==> config.mk <==
export PLATFORM = asap7
export DESIGN_NAME = mult_div_unit
export DESIGN_NICKNAME = d
export VERILOG_FILES = /design/src/rtl/mult_div_unit.sv
export SDC_FILE = /design/constraint.sdc
export NUM_CORES = 1
export LEC_CHECK = 0
export BUFFER_PORTS_ARGS = -buffer_cell BUFx3_ASAP7_75t_R
export CORE_ASPECT_RATIO = 0.8
export CORE_MARGIN = 3
export CORE_UTILIZATION = 30
export CORNER = BC
export DETAILED_ROUTE_END_ITERATION = 16
export PLACE_DENSITY = 0.6
export SYNTH_ARGS = -nofsm -noshare
export SYNTH_HDL_FRONTEND = slang
export SYNTH_SLANG_ARGS = --single-unit
==> constraint.sdc <==
# times in ps, capacitances in fF
create_clock -name clk_i -period 1031 [get_ports clk_i]
set_input_delay 51.55 -clock clk_i [delete_from_list [all_inputs] [get_ports clk_i]]
set_output_delay 51.55 -clock clk_i [all_outputs]
set_load 3 [all_outputs]
==> src/rtl/mult_div_unit.sv <==
// Iterative 32-step multiply (radix-2 shift-add) / restoring divide feeding the hi/lo write port.
// Latency: start sampled in cycle T, result and one-cycle hi/lo write strobe in cycle T+33, idle at T+34.
// No backpressure: start is ignored while busy; flush aborts without a write. Divider gated by MDU_DIV_EN.
module mult_div_unit #(
    parameter int WIDTH = 32
) (
    input  logic             clk_i,
    input  logic             rst_i,
    input  logic             start_i,
    input  logic [1:0]       op_i,
    input  logic [WIDTH-1:0] a_i,
    input  logic [WIDTH-1:0] b_i,
    input  logic             flush_i,
    output logic             busy_o,
    output logic             done_o,
    output logic [WIDTH-1:0] hi_out_o,
    output logic [WIDTH-1:0] lo_out_o,
    output logic             hi_write_o,
    output logic             lo_write_o
);

    localparam int CW = $clog2(WIDTH);

    typedef enum logic [1:0] {S_IDLE, S_CALC, S_DONE} state_t;

    state_t           state_q, state_d;
    logic [CW-1:0]    cnt_q, cnt_d;
    logic             is_div_q, is_div_d;
    logic             neg_quo_q, neg_quo_d;     // negate product (MULT) or quotient (DIV)
    logic [WIDTH-1:0] mcand_q, mcand_d;         // multiplicand or divisor magnitude
    logic [WIDTH-1:0] hi_acc_q, hi_acc_d;       // upper product half / remainder
    logic [WIDTH-1:0] lo_acc_q, lo_acc_d;       // multiplier bits / dividend-then-quotient
    logic [WIDTH-1:0] hi_out_q, hi_out_d;
    logic [WIDTH-1:0] lo_out_q, lo_out_d;
`ifdef MDU_DIV_EN
    logic             neg_rem_q, neg_rem_d;
    logic             div0_q, div0_d;
    logic [WIDTH:0]   div_shift;
    logic [WIDTH-1:0] div_diff;
`endif

    logic               signed_op;
    logic [WIDTH-1:0]   a_mag, b_mag;
    logic [WIDTH:0]     mul_sum;
    logic [WIDTH-1:0]   step_hi, step_lo;
    logic [2*WIDTH-1:0] prod_raw, prod_fix;
    logic [WIDTH-1:0]   fix_hi, fix_lo;
    logic               res_wr;
    logic               strobe;

    // Operand magnitudes at launch and one shift-add / restoring-divide step on the accumulator.
    always_comb begin
        signed_op = ~op_i[0];
        a_mag     = (signed_op && a_i[WIDTH-1]) ? -a_i : a_i;
        b_mag     = (signed_op && b_i[WIDTH-1]) ? -b_i : b_i;
        mul_sum   = {1'b0, hi_acc_q} + (lo_acc_q[0] ? {1'b0, mcand_q} : {(WIDTH+1){1'b0}});
        step_hi   = mul_sum[WIDTH:1];
        step_lo   = {mul_sum[0], lo_acc_q[WIDTH-1:1]};
`ifdef MDU_DIV_EN
        div_shift = {hi_acc_q, lo_acc_q[WIDTH-1]};
        // Only used when the trial subtract succeeds, so the result always fits in WIDTH bits.
        div_diff  = div_shift[WIDTH-1:0] - mcand_q;
        if (is_div_q) begin
            if (div_shift >= {1'b0, mcand_q}) begin
                step_hi = div_diff;
                step_lo = {lo_acc_q[WIDTH-2:0], 1'b1};
            end else begin
                step_hi = div_shift[WIDTH-1:0];
                step_lo = {lo_acc_q[WIDTH-2:0], 1'b0};
            end
        end
`endif
    end

    // Sign fix-up of the final step's result; divide-by-zero quotient forced to all ones.
    always_comb begin
        prod_raw = {step_hi, step_lo};
        prod_fix = neg_quo_q ? -prod_raw : prod_raw;
        fix_hi   = prod_fix[2*WIDTH-1:WIDTH];
        fix_lo   = prod_fix[WIDTH-1:0];
`ifdef MDU_DIV_EN
        if (is_div_q) begin
            fix_lo = div0_q ? {WIDTH{1'b1}} : (neg_quo_q ? -step_lo : step_lo);
            fix_hi = neg_rem_q ? -step_hi : step_hi;
        end
`endif
    end

`ifdef MDU_DIV_EN
    assign res_wr = 1'b1;
`else
    // Without a divider, DIV/DIVU run the full sequence but never touch hi/lo.
    assign res_wr = ~is_div_q;
`endif

    // Next-state: launch capture in IDLE, 32 steps in CALC, result loaded on entry to DONE.
    always_comb begin
        state_d   = state_q;
        cnt_d     = cnt_q;
        is_div_d  = is_div_q;
        neg_quo_d = neg_quo_q;
        mcand_d   = mcand_q;
        hi_acc_d  = hi_acc_q;
        lo_acc_d  = lo_acc_q;
        hi_out_d  = hi_out_q;
        lo_out_d  = lo_out_q;
`ifdef MDU_DIV_EN
        neg_rem_d = neg_rem_q;
        div0_d    = div0_q;
`endif
        case (state_q)
            S_IDLE: begin
                if (start_i && !flush_i) begin
                    state_d   = S_CALC;
                    cnt_d     = CW'(WIDTH - 1);
                    is_div_d  = op_i[1];
                    neg_quo_d = signed_op & (a_i[WIDTH-1] ^ b_i[WIDTH-1]);
                    hi_acc_d  = '0;
                    if (op_i[1]) begin
                        mcand_d  = b_mag;
                        lo_acc_d = a_mag;
                    end else begin
                        mcand_d  = a_mag;
                        lo_acc_d = b_mag;
                    end
`ifdef MDU_DIV_EN
                    neg_rem_d = signed_op & a_i[WIDTH-1];
                    div0_d    = (b_i == '0);
`endif
                end
            end
            S_CALC: begin
                hi_acc_d = step_hi;
                lo_acc_d = step_lo;
                if (cnt_q == '0) begin
                    state_d = S_DONE;
                    if (res_wr) begin
                        hi_out_d = fix_hi;
                        lo_out_d = fix_lo;
                    end
                end else begin
                    cnt_d = cnt_q - CW'(1);
                end
            end
            S_DONE:  state_d = S_IDLE;
            default: state_d = S_IDLE;
        endcase
        // Abort: drop the operation and leave hi/lo untouched.
        if (flush_i && state_q != S_IDLE) begin
            state_d  = S_IDLE;
            hi_out_d = hi_out_q;
            lo_out_d = lo_out_q;
        end
    end

    // State and datapath registers with synchronous reset.
    always_ff @(posedge clk_i) begin
        if (rst_i) begin
            state_q   <= S_IDLE;
            cnt_q     <= '0;
            is_div_q  <= 1'b0;
            neg_quo_q <= 1'b0;
            mcand_q   <= '0;
            hi_acc_q  <= '0;
            lo_acc_q  <= '0;
            hi_out_q  <= '0;
            lo_out_q  <= '0;
`ifdef MDU_DIV_EN
            neg_rem_q <= 1'b0;
            div0_q    <= 1'b0;
`endif
        end else begin
            state_q   <= state_d;
            cnt_q     <= cnt_d;
            is_div_q  <= is_div_d;
            neg_quo_q <= neg_quo_d;
            mcand_q   <= mcand_d;
            hi_acc_q  <= hi_acc_d;
            lo_acc_q  <= lo_acc_d;
            hi_out_q  <= hi_out_d;
            lo_out_q  <= lo_out_d;
`ifdef MDU_DIV_EN
            neg_rem_q <= neg_rem_d;
            div0_q    <= div0_d;
`endif
        end
    end

    // Strobes are suppressed in the same cycle that flush or reset is raised.
    assign strobe     = (state_q == S_DONE) && !flush_i && !rst_i;
    assign done_o     = strobe;
    assign hi_write_o = strobe && res_wr;
    assign lo_write_o = strobe && res_wr;
    assign busy_o     = (state_q != S_IDLE);
    assign hi_out_o   = hi_out_q;
    assign lo_out_o   = lo_out_q;

endmodule

==> asap7_excerpts/config.mk <==
# Some lines of asap7/config.mk
# The design's config.mk overrides what is set with ?=.
export DONT_USE_CELLS          = *x1p*_ASAP7* *xp*_ASAP7*
export DONT_USE_CELLS          += SDF* ICG*
export IO_PLACER_H             ?= M4
export IO_PLACER_V             ?= M5
export PLACE_DENSITY ?= 0.60
export MIN_ROUTING_LAYER       ?= M2
export MIN_CLK_ROUTING_LAYER   ?= M4
export MAX_ROUTING_LAYER       ?= M7
==> asap7_excerpts/tech.lef <==
# Some lines of asap7/lef/asap7_tech_1x_201209.lef
LAYER M2
  TYPE ROUTING ;
  DIRECTION HORIZONTAL ;
  WIDTH 0.018 ;
  PITCH 0.045 0.036 ;
END M2
LAYER M3
  TYPE ROUTING ;
  DIRECTION VERTICAL ;
  PITCH 0.036 ;
  WIDTH 0.018 ;
END M3
LAYER M4
  TYPE ROUTING ;
  DIRECTION HORIZONTAL ;
  PITCH 0.048 ;
  WIDTH 0.024 ;
END M4
LAYER M5
  TYPE ROUTING ;
  DIRECTION VERTICAL ;
  PITCH 0.048 ;
  WIDTH 0.024 ;
END M5
LAYER M6
  TYPE ROUTING ;
  DIRECTION HORIZONTAL ;
  PITCH 0.064 ;
  WIDTH 0.032 ;
END M6
LAYER M7
  TYPE ROUTING ;
  DIRECTION VERTICAL ;
  PITCH 0.064 ;
  WIDTH 0.032 ;
  TYPE ROUTING ;
  DIRECTION VERTICAL ;
END M7
# Some lines of asap7/lef/asap7sc7p5t_28_R_1x_220121a.lef
SITE asap7sc7p5t
  CLASS CORE ;
  SIZE 0.054 BY 0.270 ;
END asap7sc7p5t
==> asap7_excerpts/setRC.tcl <==
# Some lines of asap7/setRC.tcl
# Resistance in kohm and capacitance in fF, per um of wire. Final timing uses extracted values instead.
set_layer_rc -layer M2 -resistance 4.62311E-02 -capacitance 1.84542E-01
set_layer_rc -layer M3 -resistance 3.63251E-02 -capacitance 1.53955E-01
set_layer_rc -layer M4 -resistance 2.03083E-02 -capacitance 1.89434E-01
set_layer_rc -layer M5 -resistance 1.93005E-02 -capacitance 1.71593E-01
set_layer_rc -layer M6 -resistance 1.18619E-02 -capacitance 1.76146E-01
set_layer_rc -layer M7 -resistance 1.25311E-02 -capacitance 1.47030E-01
set_wire_rc -signal -resistance 3.23151E-02 -capacitance 1.73323E-01
set_wire_rc -clock -resistance 5.13971E-02 -capacitance 1.44549E-01
==> asap7_excerpts/cells.lib <==
/* Excerpt of the cell library that the flow read, with its values unchanged. Cells: for some kinds
   of gate, the type with the most total area after synthesis of the first run. Some cells of the
   worst setup path after layout of the first run are included. Some of that path's arcs have their
   delay table, with only the index points near the path's slews and loads. Where several tables fit
   an arc's edges, the slowest sets its delay; tables that set no delay on this path are left out.
   All files have the units and conditions of the first. Everything else is left out. */
/* asap7/lib/NLDM/asap7sc7p5t_AO_RVT_FF_nldm_211120.lib.gz */
library (asap7sc7p5t_AO_RVT_FF_nldm_211120) {
  delay_model : table_lookup;
  capacitive_load_unit (1,ff);
  leakage_power_unit : "1pW";
  time_unit : "1ps";
  voltage_unit : "1V";
  nom_temperature : 0;
  nom_voltage : 0.77;
  operating_conditions (PVT_0P77V_0C) {
    process : 1;
    temperature : 0;
    voltage : 0.77;
  }
  lu_table_template (delay_template_7x7_x1) {
    variable_1 : input_net_transition;
    variable_2 : total_output_net_capacitance;
  }
  cell (AO211x2_ASAP7_75t_R) {
    area : 0.23328;
    pin (Y) {
      direction : output;
      function : "(A1 * A2) + (B) + (C)";
      timing () {
        related_pin : "A1";
        timing_sense : positive_unate;
        timing_type : combinational;
        cell_rise (delay_template_7x7_x1) {
          index_1 ("10, 20");
          index_2 ("1.44, 2.88");
          values ( \
            "21.9543, 24.679", \
            "24.9326, 27.627" \
          );
        }
      }
    }
    pin (A1) {
      direction : input;
      capacitance : 0.99904;
    }
    pin (A2) {
      direction : input;
      capacitance : 0.946684;
    }
    pin (B) {
      direction : input;
      capacitance : 0.903784;
    }
    pin (C) {
      direction : input;
      capacitance : 0.944065;
    }
  }
  cell (AO21x1_ASAP7_75t_R) {
    area : 0.08748;
    leakage_power () {
      value : 82.0151;
    }
    pin (Y) {
      direction : output;
      function : "(A1 * A2) + (B)";
    }
    pin (A1) {
      direction : input;
      capacitance : 0.620008;
    }
    pin (A2) {
      direction : input;
      capacitance : 0.634173;
    }
    pin (B) {
      direction : input;
      capacitance : 0.634463;
    }
  }
}
/* asap7/lib/NLDM/asap7sc7p5t_INVBUF_RVT_FF_nldm_220122.lib.gz */
library (asap7sc7p5t_INVBUF_RVT_FF_nldm_211120) {
  cell (BUFx2_ASAP7_75t_R) {
    area : 0.0729;
    leakage_power () {
      value : 86.9786;
    }
    pin (Y) {
      direction : output;
      function : "A";
    }
    pin (A) {
      direction : input;
      capacitance : 0.577042;
    }
  }
}
/* asap7/lib/NLDM/asap7sc7p5t_OA_RVT_FF_nldm_211120.lib.gz */
library (asap7sc7p5t_OA_RVT_FF_nldm_211120) {
  cell (OA211x2_ASAP7_75t_R) {
    area : 0.11664;
    leakage_power () {
      value : 109.87;
    }
    pin (Y) {
      direction : output;
      function : "(A1 * B * C) + (A2 * B * C)";
    }
    pin (A1) {
      direction : input;
      capacitance : 0.541166;
    }
    pin (A2) {
      direction : input;
      capacitance : 0.570419;
    }
    pin (B) {
      direction : input;
      capacitance : 0.437017;
    }
    pin (C) {
      direction : input;
      capacitance : 0.447261;
    }
  }
}
/* asap7/lib/NLDM/asap7sc7p5t_SIMPLE_RVT_FF_nldm_211120.lib.gz */
library (asap7sc7p5t_SIMPLE_RVT_FF_nldm_250407) {
  lu_table_template (delay_template_7x7) {
    variable_1 : input_net_transition;
    variable_2 : total_output_net_capacitance;
  }
  cell (AND4x1_ASAP7_75t_R) {
    area : 0.10206;
    pin (Y) {
      direction : output;
      function : "(A * B * C * D)";
      timing () {
        related_pin : "A";
        timing_sense : positive_unate;
        timing_type : combinational;
        cell_rise (delay_template_7x7) {
          index_1 ("10, 20, 40");
          index_2 ("1.44, 2.88");
          values ( \
            "23.0759, 27.9072", \
            "25.654, 30.4707", \
            "29.4923, 34.4487" \
          );
        }
      }
    }
    pin (A) {
      direction : input;
      capacitance : 0.65759;
    }
    pin (B) {
      direction : input;
      capacitance : 0.613859;
    }
    pin (C) {
      direction : input;
      capacitance : 0.612111;
    }
    pin (D) {
      direction : input;
      capacitance : 0.630056;
    }
  }
  cell (FAx1_ASAP7_75t_R) {
    area : 0.20412;
    pin (CON) {
      direction : output;
      function : "(!A * !B) + (!A * !CI) + (!B * !CI)";
      timing () {
        related_pin : "B";
        timing_sense : negative_unate;
        timing_type : combinational;
        when : "(A * !CI)";
        cell_fall (delay_template_7x7) {
          index_1 ("10, 20, 40");
          index_2 ("1.44, 2.88, 5.76");
          values ( \
            "16.6264, 22.5406, 34.1489", \
            "19.5495, 25.5166, 37.1757", \
            "24.6017, 31.4497, 43.2832" \
          );
        }
      }
    }
    pin (SN) {
      direction : output;
      function : "(A * B * !CI) + (A * !B * CI) + (!A * B * CI) + (!A * !B * !CI)";
    }
    pin (A) {
      direction : input;
      capacitance : 2.04328;
    }
    pin (B) {
      direction : input;
      capacitance : 2.24198;
    }
    pin (CI) {
      direction : input;
      capacitance : 1.65129;
    }
  }
  cell (XNOR2x2_ASAP7_75t_R) {
    area : 0.16038;
    cell_leakage_power : 154.365;
    leakage_power () {
      value : 154.365;
    }
    pin (Y) {
      direction : output;
      function : "(A * B) + (!A * !B)";
    }
    pin (A) {
      direction : input;
      capacitance : 1.08224;
    }
    pin (B) {
      direction : input;
      capacitance : 1.01434;
    }
  }
}
/* asap7/lib/NLDM/asap7sc7p5t_SEQ_RVT_FF_nldm_220123.lib */
library (asap7sc7p5t_SEQ_RVT_FF_nldm_220123) {
  lu_table_template (delay_template_7x7) {
    variable_1 : input_net_transition;
    variable_2 : total_output_net_capacitance;
  }
  cell (DFFHQNx1_ASAP7_75t_R) {
    area : 0.2916;
    leakage_power () {
      value : 150.698;
    }
    pin (QN) {
      direction : output;
      function : "IQN";
    }
    pin (CLK) {
      direction : input;
      capacitance : 0.52201;
    }
    pin (D) {
      direction : input;
      capacitance : 0.62135;
    }
    ff (IQN,IQNN) {
      clocked_on : "CLK";
      next_state : "!D";
    }
  }
  cell (DFFHQNx3_ASAP7_75t_R) {
    area : 0.32076;
    pin (QN) {
      direction : output;
      function : "IQN";
      timing () {
        related_pin : "CLK";
        timing_sense : non_unate;
        timing_type : rising_edge;
        cell_fall (delay_template_7x7) {
          index_1 ("10, 20");
          index_2 ("23.04, 46.08, 92.16");
          values ( \
            "77.0307, 97.8487, 135.27", \
            "79.7628, 100.596, 138.019" \
          );
        }
      }
    }
    pin (CLK) {
      direction : input;
      capacitance : 0.522174;
    }
    pin (D) {
      direction : input;
      capacitance : 0.621641;
    }
    ff (IQN,IQNN) {
      clocked_on : "CLK";
      next_state : "!D";
    }
  }
}
# The excerpt's cells in the synthesized netlist of the first run
# synth_cells_by_type
cell	count	area_um2
DFFHQNx1	169	49.280
XNOR2x2	125	20.048
BUFx2	141	10.279
OA211x2	88	10.264
AO21x1	113	9.885
AO211x2	13	3.033
AND4x1	27	2.756
FAx1	1	0.204
other types (43)	1136	117.107
total	1813	222.855

# Slew, load and delay along the final worst setup path of the first run
# Loads are pin plus wire capacitance. Wire resistance can move a delay away from a plain table lookup.
# layout_launch
path_kind	register to register
launch_clock_arrival_ps	61.5
# layout_arcs
cell	pins	edges	wire_delay_in_ps	in_slew_ps	fanout	load_cap_fF	arc_delay_ps	t_out_ps
DFFHQNx3	CLK to QN	rise to fall	0.0	10.8	53	51.40	91.9	153.4
OR3x2	C to Y	fall to fall	23.6	132.9	3	3.56	43.9	220.9
INVx1	A to Y	fall to rise	0.1	17.9	1	2.47	14.0	235.0
FAx1	B to CON	rise to fall	0.2	19.1	5	4.81	32.8	268.1
AO21x1	A2 to Y	fall to fall	0.6	56.6	1	0.66	23.2	291.8
AO221x1	C to Y	fall to fall	0.1	8.0	2	1.73	25.0	316.9
AO32x1	B2 to Y	fall to fall	0.2	15.9	5	5.68	37.3	354.4
NAND3x1	A to Y	fall to rise	1.1	33.9	1	0.81	14.1	369.6
AND5x1	B to Y	rise to rise	0.1	17.2	5	5.25	41.2	410.8
AND4x1	A to Y	rise to rise	0.8	39.1	3	2.64	33.3	445.0
AND5x2	E to Y	rise to rise	0.2	22.6	4	4.36	35.7	480.9
AND5x2	E to Y	rise to rise	0.5	21.1	5	6.09	37.9	519.3
AND4x1	D to Y	rise to rise	1.6	27.7	2	1.91	28.2	549.1
AO21x1	A2 to Y	rise to rise	0.2	18.2	1	1.08	16.7	565.9
AO211x2	A1 to Y	rise to rise	0.1	13.2	1	0.74	21.6	587.6
# layout_capture
arrival_ps	587.7
required_time_ps	1085.3
setup_slack_ps	497.6

==> metrics.cfg, run 1 <==
[layout]
n_antenna_cell = 0
mostFrequentLayoutCell = DFFHQNx1
layout_common_cells = DFFHQNx1, INVx1, BUFx3, XNOR2x2, AO21x1
synthToLayoutAreaGrowth_pct = 6.97
fin_cells = 2059
drive_gt1_share_pct = 42.8
fillers = 3334
nets = 1896

[power]
p_leak_nw = 164
vdd_ir_drop_max_mv = 1.41
p_per_area_nw_per_um2 = 3340

[logic_synthesis]
synthArstFlopShare_pct = 0
ys_warn_count = 1
synth_area_leaders = DFFHQNx1, XNOR2x2, BUFx2
synth_top_area_share_pct = 22.1
synth-seq-cells = 169
synthesis.nets = 1884
syn_avg_cell_area_um2 = 0.123
netlist.top_cell.by_area = DFFHQNx1
mappedNetlistArea_um2 = 223
ys.flop_type = DFFHQNx1
synth_cell_types = 51
yosysSeqAreaShare_pct = 22.1
netlist_instances = 1813

[sta]
fin_crit_ps = 533
clock_skew_ps = 7.21
whs_ps = 6.92
finalHoldViolations = 0
max_slew_margin_pct = 9.82
drv_slew = 0
tightestPinTransition_ps = 289
post-route-period-util_pct = 51.7
fin_ws_ps = 498
setup_viol = 0
rsz0062_at_grt = no
fmax_mhz = 1870
tns_ps = 0

[setup_path]
cp_top_family = simple AND/OR/NAND/NOR gates
reg2reg_from = lo_acc_q[0]
slowest_delay_ps = 92
cp_cell_sequence = OR3x2 > INVx1 > FAx1 > AO21x1 > AO221x1 > AO32x1 > NAND3x1 > AND5x1 > AND4x1 > AND5x2 > AND5x2 > AND4x1 > AO21x1 > AO211x2
r2r_setup_slack_ps = 498
cp_data_arrival_time_ps = 588
startpoint = lo_acc_q[0]
crit_required_ps = 1085
crit_type = reg -> reg
cp_max_fo = 53
worstPathBufferInverterCount = 1
slowest_stage = DFFHQNx3
start_kind = register
cp-end-kind = register

[min_path]
min_from = rst_i
hold_class = in -> reg

[global_routing]
grt_use_total_pct = 6.53
grt_overflow = 0
grt_pass1_wl_um = 9020
grt_pass1_vias = 14586
grt_max_degree = 82

[placed_design]
gp_congestion = 0.585
dp.cells = 2028
dp_slack_ps = 512
io_buffers = 137
place_hpwl_um = 4970

[drt]
drt_first_pass_iters = 4
antenna_left = 0
avgViaCountPerCell = 8.48
remaining_drc_errors = 0
drt_iter0_drc = 525
wl_per_cell_um = 3.05
vias = 17451
drt_wl_total_um = 6280

[cts]
cts_buffers = 17
post-cts-setup-buffer-count = 0
hold_buffers = 1
cts_buffer_depth = 2
clock-sinks = 169
root_buffer = BUFx8
clk_latency_ps = 65
ctsResizeCount = 0
cts_tree = built
clkTransAtPathRegs_ps = 11
htree_num_levels = 4

[floorplan]
dieArea_um2 = 1110
num_rows = 89
floorplan.initialDensity_pct = 30.5
fp.coreArea_um2 = 731
io_pins = 138
die_h_um = 30.4
fp.dieW_um = 36.5

[status]
status = finished, final reports clean

[flow_run]
maxCapViolCount = 0

-- flip-flops by register name, indices dropped and copies added, names as in the netlist --
signal	flops
is_div_q	1
lo_acc_q	32
lo_out_o	32
hi_acc_q	32
hi_out_o	32
mcand_q	32
cnt_q	5
neg_quo_q	1
state_q	2
-- Yosys cell counts (18+ instances only) --
cell      number
XNOR2x2      125
OR5x1         32
AND2x2       100
AO32x1        18
OR3x1         82
BUFx2        141
OR2x2         91
AOI211x1      30
AOI21x1       56
NAND2x1       61
AND3x1        61
DFFHQNx1     169
AO21x1       113
NOR2x1        81
OAI21x1       29
MAJx2         19
XOR2x2        59
OA211x2       88
OAI22x1       30
INVx1        152
OA21x2        59
OR4x1         35
AO221x1       42
AND4x1        27
-- cell type report --
cell class	instances	area [um^2]	share of cell area, %
multi-input cells	1338	155	65.1
repair buffers	146	12.8	5.38
clock buffers	28	7.64	3.20
well taps	223	6.50	2.73
inverters	153	6.72	2.82
clock inverters	2	0.175	0.0734
flip-flops and latches	169	49.3	20.7
-- cell families after synthesis --
group	Yosys count	synth area share (%)
and+or+nand+nor	609	25.9
adders and majority gates	20	1.21
buffers and inverters	306	8.24
AOI/OAI and AO/OA	524	29.2
DFF	169	22.1
xor gates and xnor gates	185	13.3
-- metrics by stage --
stage | total power [mW] | cell area (um^2) | utilization [%]
after floorplan | 0.447 | 223 | -
after global placement | 0.477 | 230 | 31.6
after detailed placement | 0.479 | 230 | 31.6
after CTS | 0.797 | 238 | 32.6
after global routing | 0.814 | 238 | 32.6
final | 0.795 | 238 | 32.6
-- layer usage --
layer / track usage [%] / vias up / wire length (um)
M7: 0 / - / 0
M6: 0 / 0 / 0
M5: 1.14 / 0 / 141
M4: 3.80 / 102 / 981
M3: 9.96 / 1202 / 2400
M2: 17.4 / 9643 / 2770
M1: - / 6504 / -
-- worst paths after layout --
check,end,cells after the start
min,state_q[0],2
max,hi_out_o[29],14
min reg2reg,hi_out_o[22],2
max reg2reg,hi_out_o[29],14
-- power by group --
group | internal, mW | switching, mW | total [mW]
clock network | 0.212 | 0.110 | 0.322
logic | 0.0891 | 0.0845 | 0.174
registers | 0.268 | 0.0309 | 0.299
total | 0.570 | 0.225 | 0.795
No activity file was read; power rests on OpenSTA's default activity.
==> inputs of run 2 (changes only) <==
Settings changed: PLACE_DENSITY 0.6 to 0.61.
Clock period 1031 ps to 450 ps, I/O delays scaled along.
==> run 2 against run 1 <==
  * Hold slack lost 3.3 ps
  * Clock power grew 140%
  * Flip-flop and latch count is the same
  * Count of clock-buffer cells in the layout decreased by 4
  * Register-to-register slack got worse by 530 ps
  * Global-route usage grew 0.30 points
  * Via count is 3.0% higher
  * Final cell count up 4.3%
  * The run now ends with negative setup slack unresolved
  * Non-clock buffer count increased by 86
  * Clock skew shrank 1.6 ps
  * Power up 140%
  * Combinational power rose to 2.6 times the previous value
  * Highest routed layer is now M6
==> metrics.cfg, run 2 (synthesized netlist as in run 1, its figures left out) <==
[status]
status = complete, but fails checks
violations = negative setup slack

[placed_design]
gp_congestion = 0.599  ; +2.4%
place_hpwl_um = 5220  ; +5.0%
io_buffers = 137  ; unchanged

[drt]
drt_first_pass_iters = 4  ; unchanged
vias = 17983  ; +3.0%
wl_per_cell_um = 3.04  ; -0.28%
remaining_drc_errors = 0  ; unchanged
drt_iter0_drc = 493  ; -6.1%
drt_wl_total_um = 6530  ; +4.0%
antenna_left = 0  ; unchanged
avgViaCountPerCell = 8.38  ; -1.2%

[setup_path]
slowest_stage = DFFHQNx3
slowest_delay_ps = 54  ; -38 ps
worstPathBufferInverterCount = 2  ; +1
cp_max_fo = 73  ; +38%
start_kind = register
cp_cell_sequence = BUFx6f > BUFx6f > OA21x2 > OR4x1 > AO31x2 > AO211x2 > OR4x1 > OA211x2 > XOR2x2 > NAND2x1 > OR5x1 > OA211x2 > OA31x2
r2r_end = hi_out_o[31]
reg2reg_from = lo_acc_q[0]
cp-end-kind = register
cp_data_arrival_time_ps = 536  ; -52 ps
reg2reg_depth = 13  ; -1
cp_top_family = compound AO/OA/AOI/OAI gates
r2r_setup_slack_ps = -29  ; -526 ps
crit_required_ps = 507  ; -578 ps
crit_type = reg -> reg

[layout]
mostFrequentLayoutCell = BUFx3
nets = 1982  ; +4.5%
layout_common_cells = BUFx3, DFFHQNx1, INVx1, XNOR2x2, AO21x1
n_antenna_cell = 0  ; unchanged
synthToLayoutAreaGrowth_pct = 10.7
post-route-util_pct = 33.8  ; +1.2 points
drive_gt1_share_pct = 45.7  ; +2.9 points

[sta]
setup_viol = 11  ; +11
rsz0062_at_grt = no
drv_slew = 0  ; unchanged
clock_skew_ps = 5.59  ; -1.63 ps
max_slew_margin_pct = 36.3  ; +26 points
tightestPinTransition_ps = 204  ; -84.8 ps
fin_crit_ps = 479  ; -54.6 ps
whs_ps = 3.64  ; -3.28 ps
finalHoldViolations = 0  ; unchanged
post-route-period-util_pct = 106  ; +55 points
fmax_mhz = 2090  ; +11%
fin_ws_ps = -28.7  ; -526 ps

[power]
p_leak_nw = 172  ; +5.1%
power.internal_mw = 1.32  ; +130%
vdd_ir_drop_max_mv = 3.72  ; +160%
switching_power_uw = 552  ; +140%
comb_power_share_pct = 23.8  ; +2.0 points
clkPwrFrac_pct = 40.6  ; about the same
switching_share_pct = 29.5  ; +1.2 points
p_per_area_nw_per_um2 = 7580  ; +130%
p_seq_share_pct = 35.6  ; -2.0 points

[global_routing]
grt_max_degree = 74  ; -9.8%
grt_pass1_wl_um = 9400  ; +4.3%
grt_pass1_vias = 15392  ; +5.5%
grt_use_total_pct = 6.82  ; +0.30 points
grt_overflow = 0  ; unchanged

[min_path]
worstHoldEndpoint = lo_acc_q[14]
min_from = b_i[14]
hold_class = in -> reg
whs_path_depth = 5  ; +3

[cts]
root_buffer = BUFx8
post-cts-setup-buffer-count = 0  ; unchanged
clkTransAtPathRegs_ps = 11  ; about the same
cts_buffer_depth = 2  ; unchanged
htree_num_levels = 4  ; unchanged
cts_buffers = 17  ; unchanged
clock-sinks = 169  ; unchanged
cts_tree = built
clk_latency_ps = 64  ; about the same
ctsResizeCount = 0  ; unchanged

[floorplan]
fp.dieW_um = 36.5  ; unchanged
dieArea_um2 = 1110  ; unchanged
io_pins = 138  ; unchanged
die_h_um = 30.4  ; unchanged
num_rows = 89  ; unchanged
fp.coreArea_um2 = 731  ; unchanged
floorplan.initialDensity_pct = 30.5  ; unchanged

[flow_run]
maxCapViolCount = 0  ; unchanged

==> run 2: area by class of cell <==
class / instances / area (um^2)
fillers: 3362 / 484
multi-input cells: 1338 / 156
flip-flops and latches: 169 / 49.3
repair buffers: 232 / 19.9
clock buffers: 24 / 7.36
inverters: 153 / 6.72
well taps: 223 / 6.50
clock inverters: 8 / 1.17
==> run 2: repair_timing <==
action / in CTS / in global routing
hold buffers: 49 / 0
endpoints found under the hold margin: 50 / 0
endpoints found under the setup margin: 0 / 0
==> run 2: worst max path at each step <==
| stage | depth (start not counted) | end | slack [ps] | start |
|---|---|---|---|---|
| after floorplan | 22 | hi_out_o[29] | -28 | lo_acc_q[0] |
| after global placement | 15 | hi_out_o[29] | 13 | lo_acc_q[0] |
| after detailed placement | 15 | hi_out_o[29] | 13 | lo_acc_q[0] |
| after CTS | 15 | hi_out_o[29] | 15 | lo_acc_q[0] |
| after global routing | 15 | hi_out_o[29] | 3 | lo_acc_q[0] |
| final | 13 | hi_out_o[31] | -29 | lo_acc_q[0] |
==> run 2: per-layer routing <==
metal	up-vias	track usage, %	wire (um)
M1	6678	-	-
M2	9876	18.0	2800
M3	1329	10.7	2520
M4	96	4.02	1090
M5	4	1.02	114
M6	0	0	8
M7	-	0	0
==> run 2: power by group through the flow <==
stage	Combinational (mW)	Sequential (mW)	Clock, mW
final	0.445	0.667	0.760
after global routing	0.463	0.668	0.782
after CTS	0.443	0.666	0.764
after detailed placement	0.430	0.682	0
after global placement	0.427	0.682	0
after floorplan	0.373	0.656	0
==> run 2: stage by stage <==
step,power (mW),instances,TNS (ps),area [um^2],setup slack (ps)
floorplan,1.03,1813,-237,224,-28.3
CTS,1.87,2147,0,247,15.2
global placement,1.11,2066,0,235,13.1
finish,1.87,2147,-214,247,-28.7
global route,1.91,2147,0,247,2.68
detailed placement,1.11,2066,0,235,12.6
==> run 2: worst register-to-register path: cells and delay by family, from the launching register on <==
kind            cells  stage delay [ps]
compound gates      6              146
xor+xnor            1               34
buf+inv             2              138
flops               1               54
simple gates        4              102
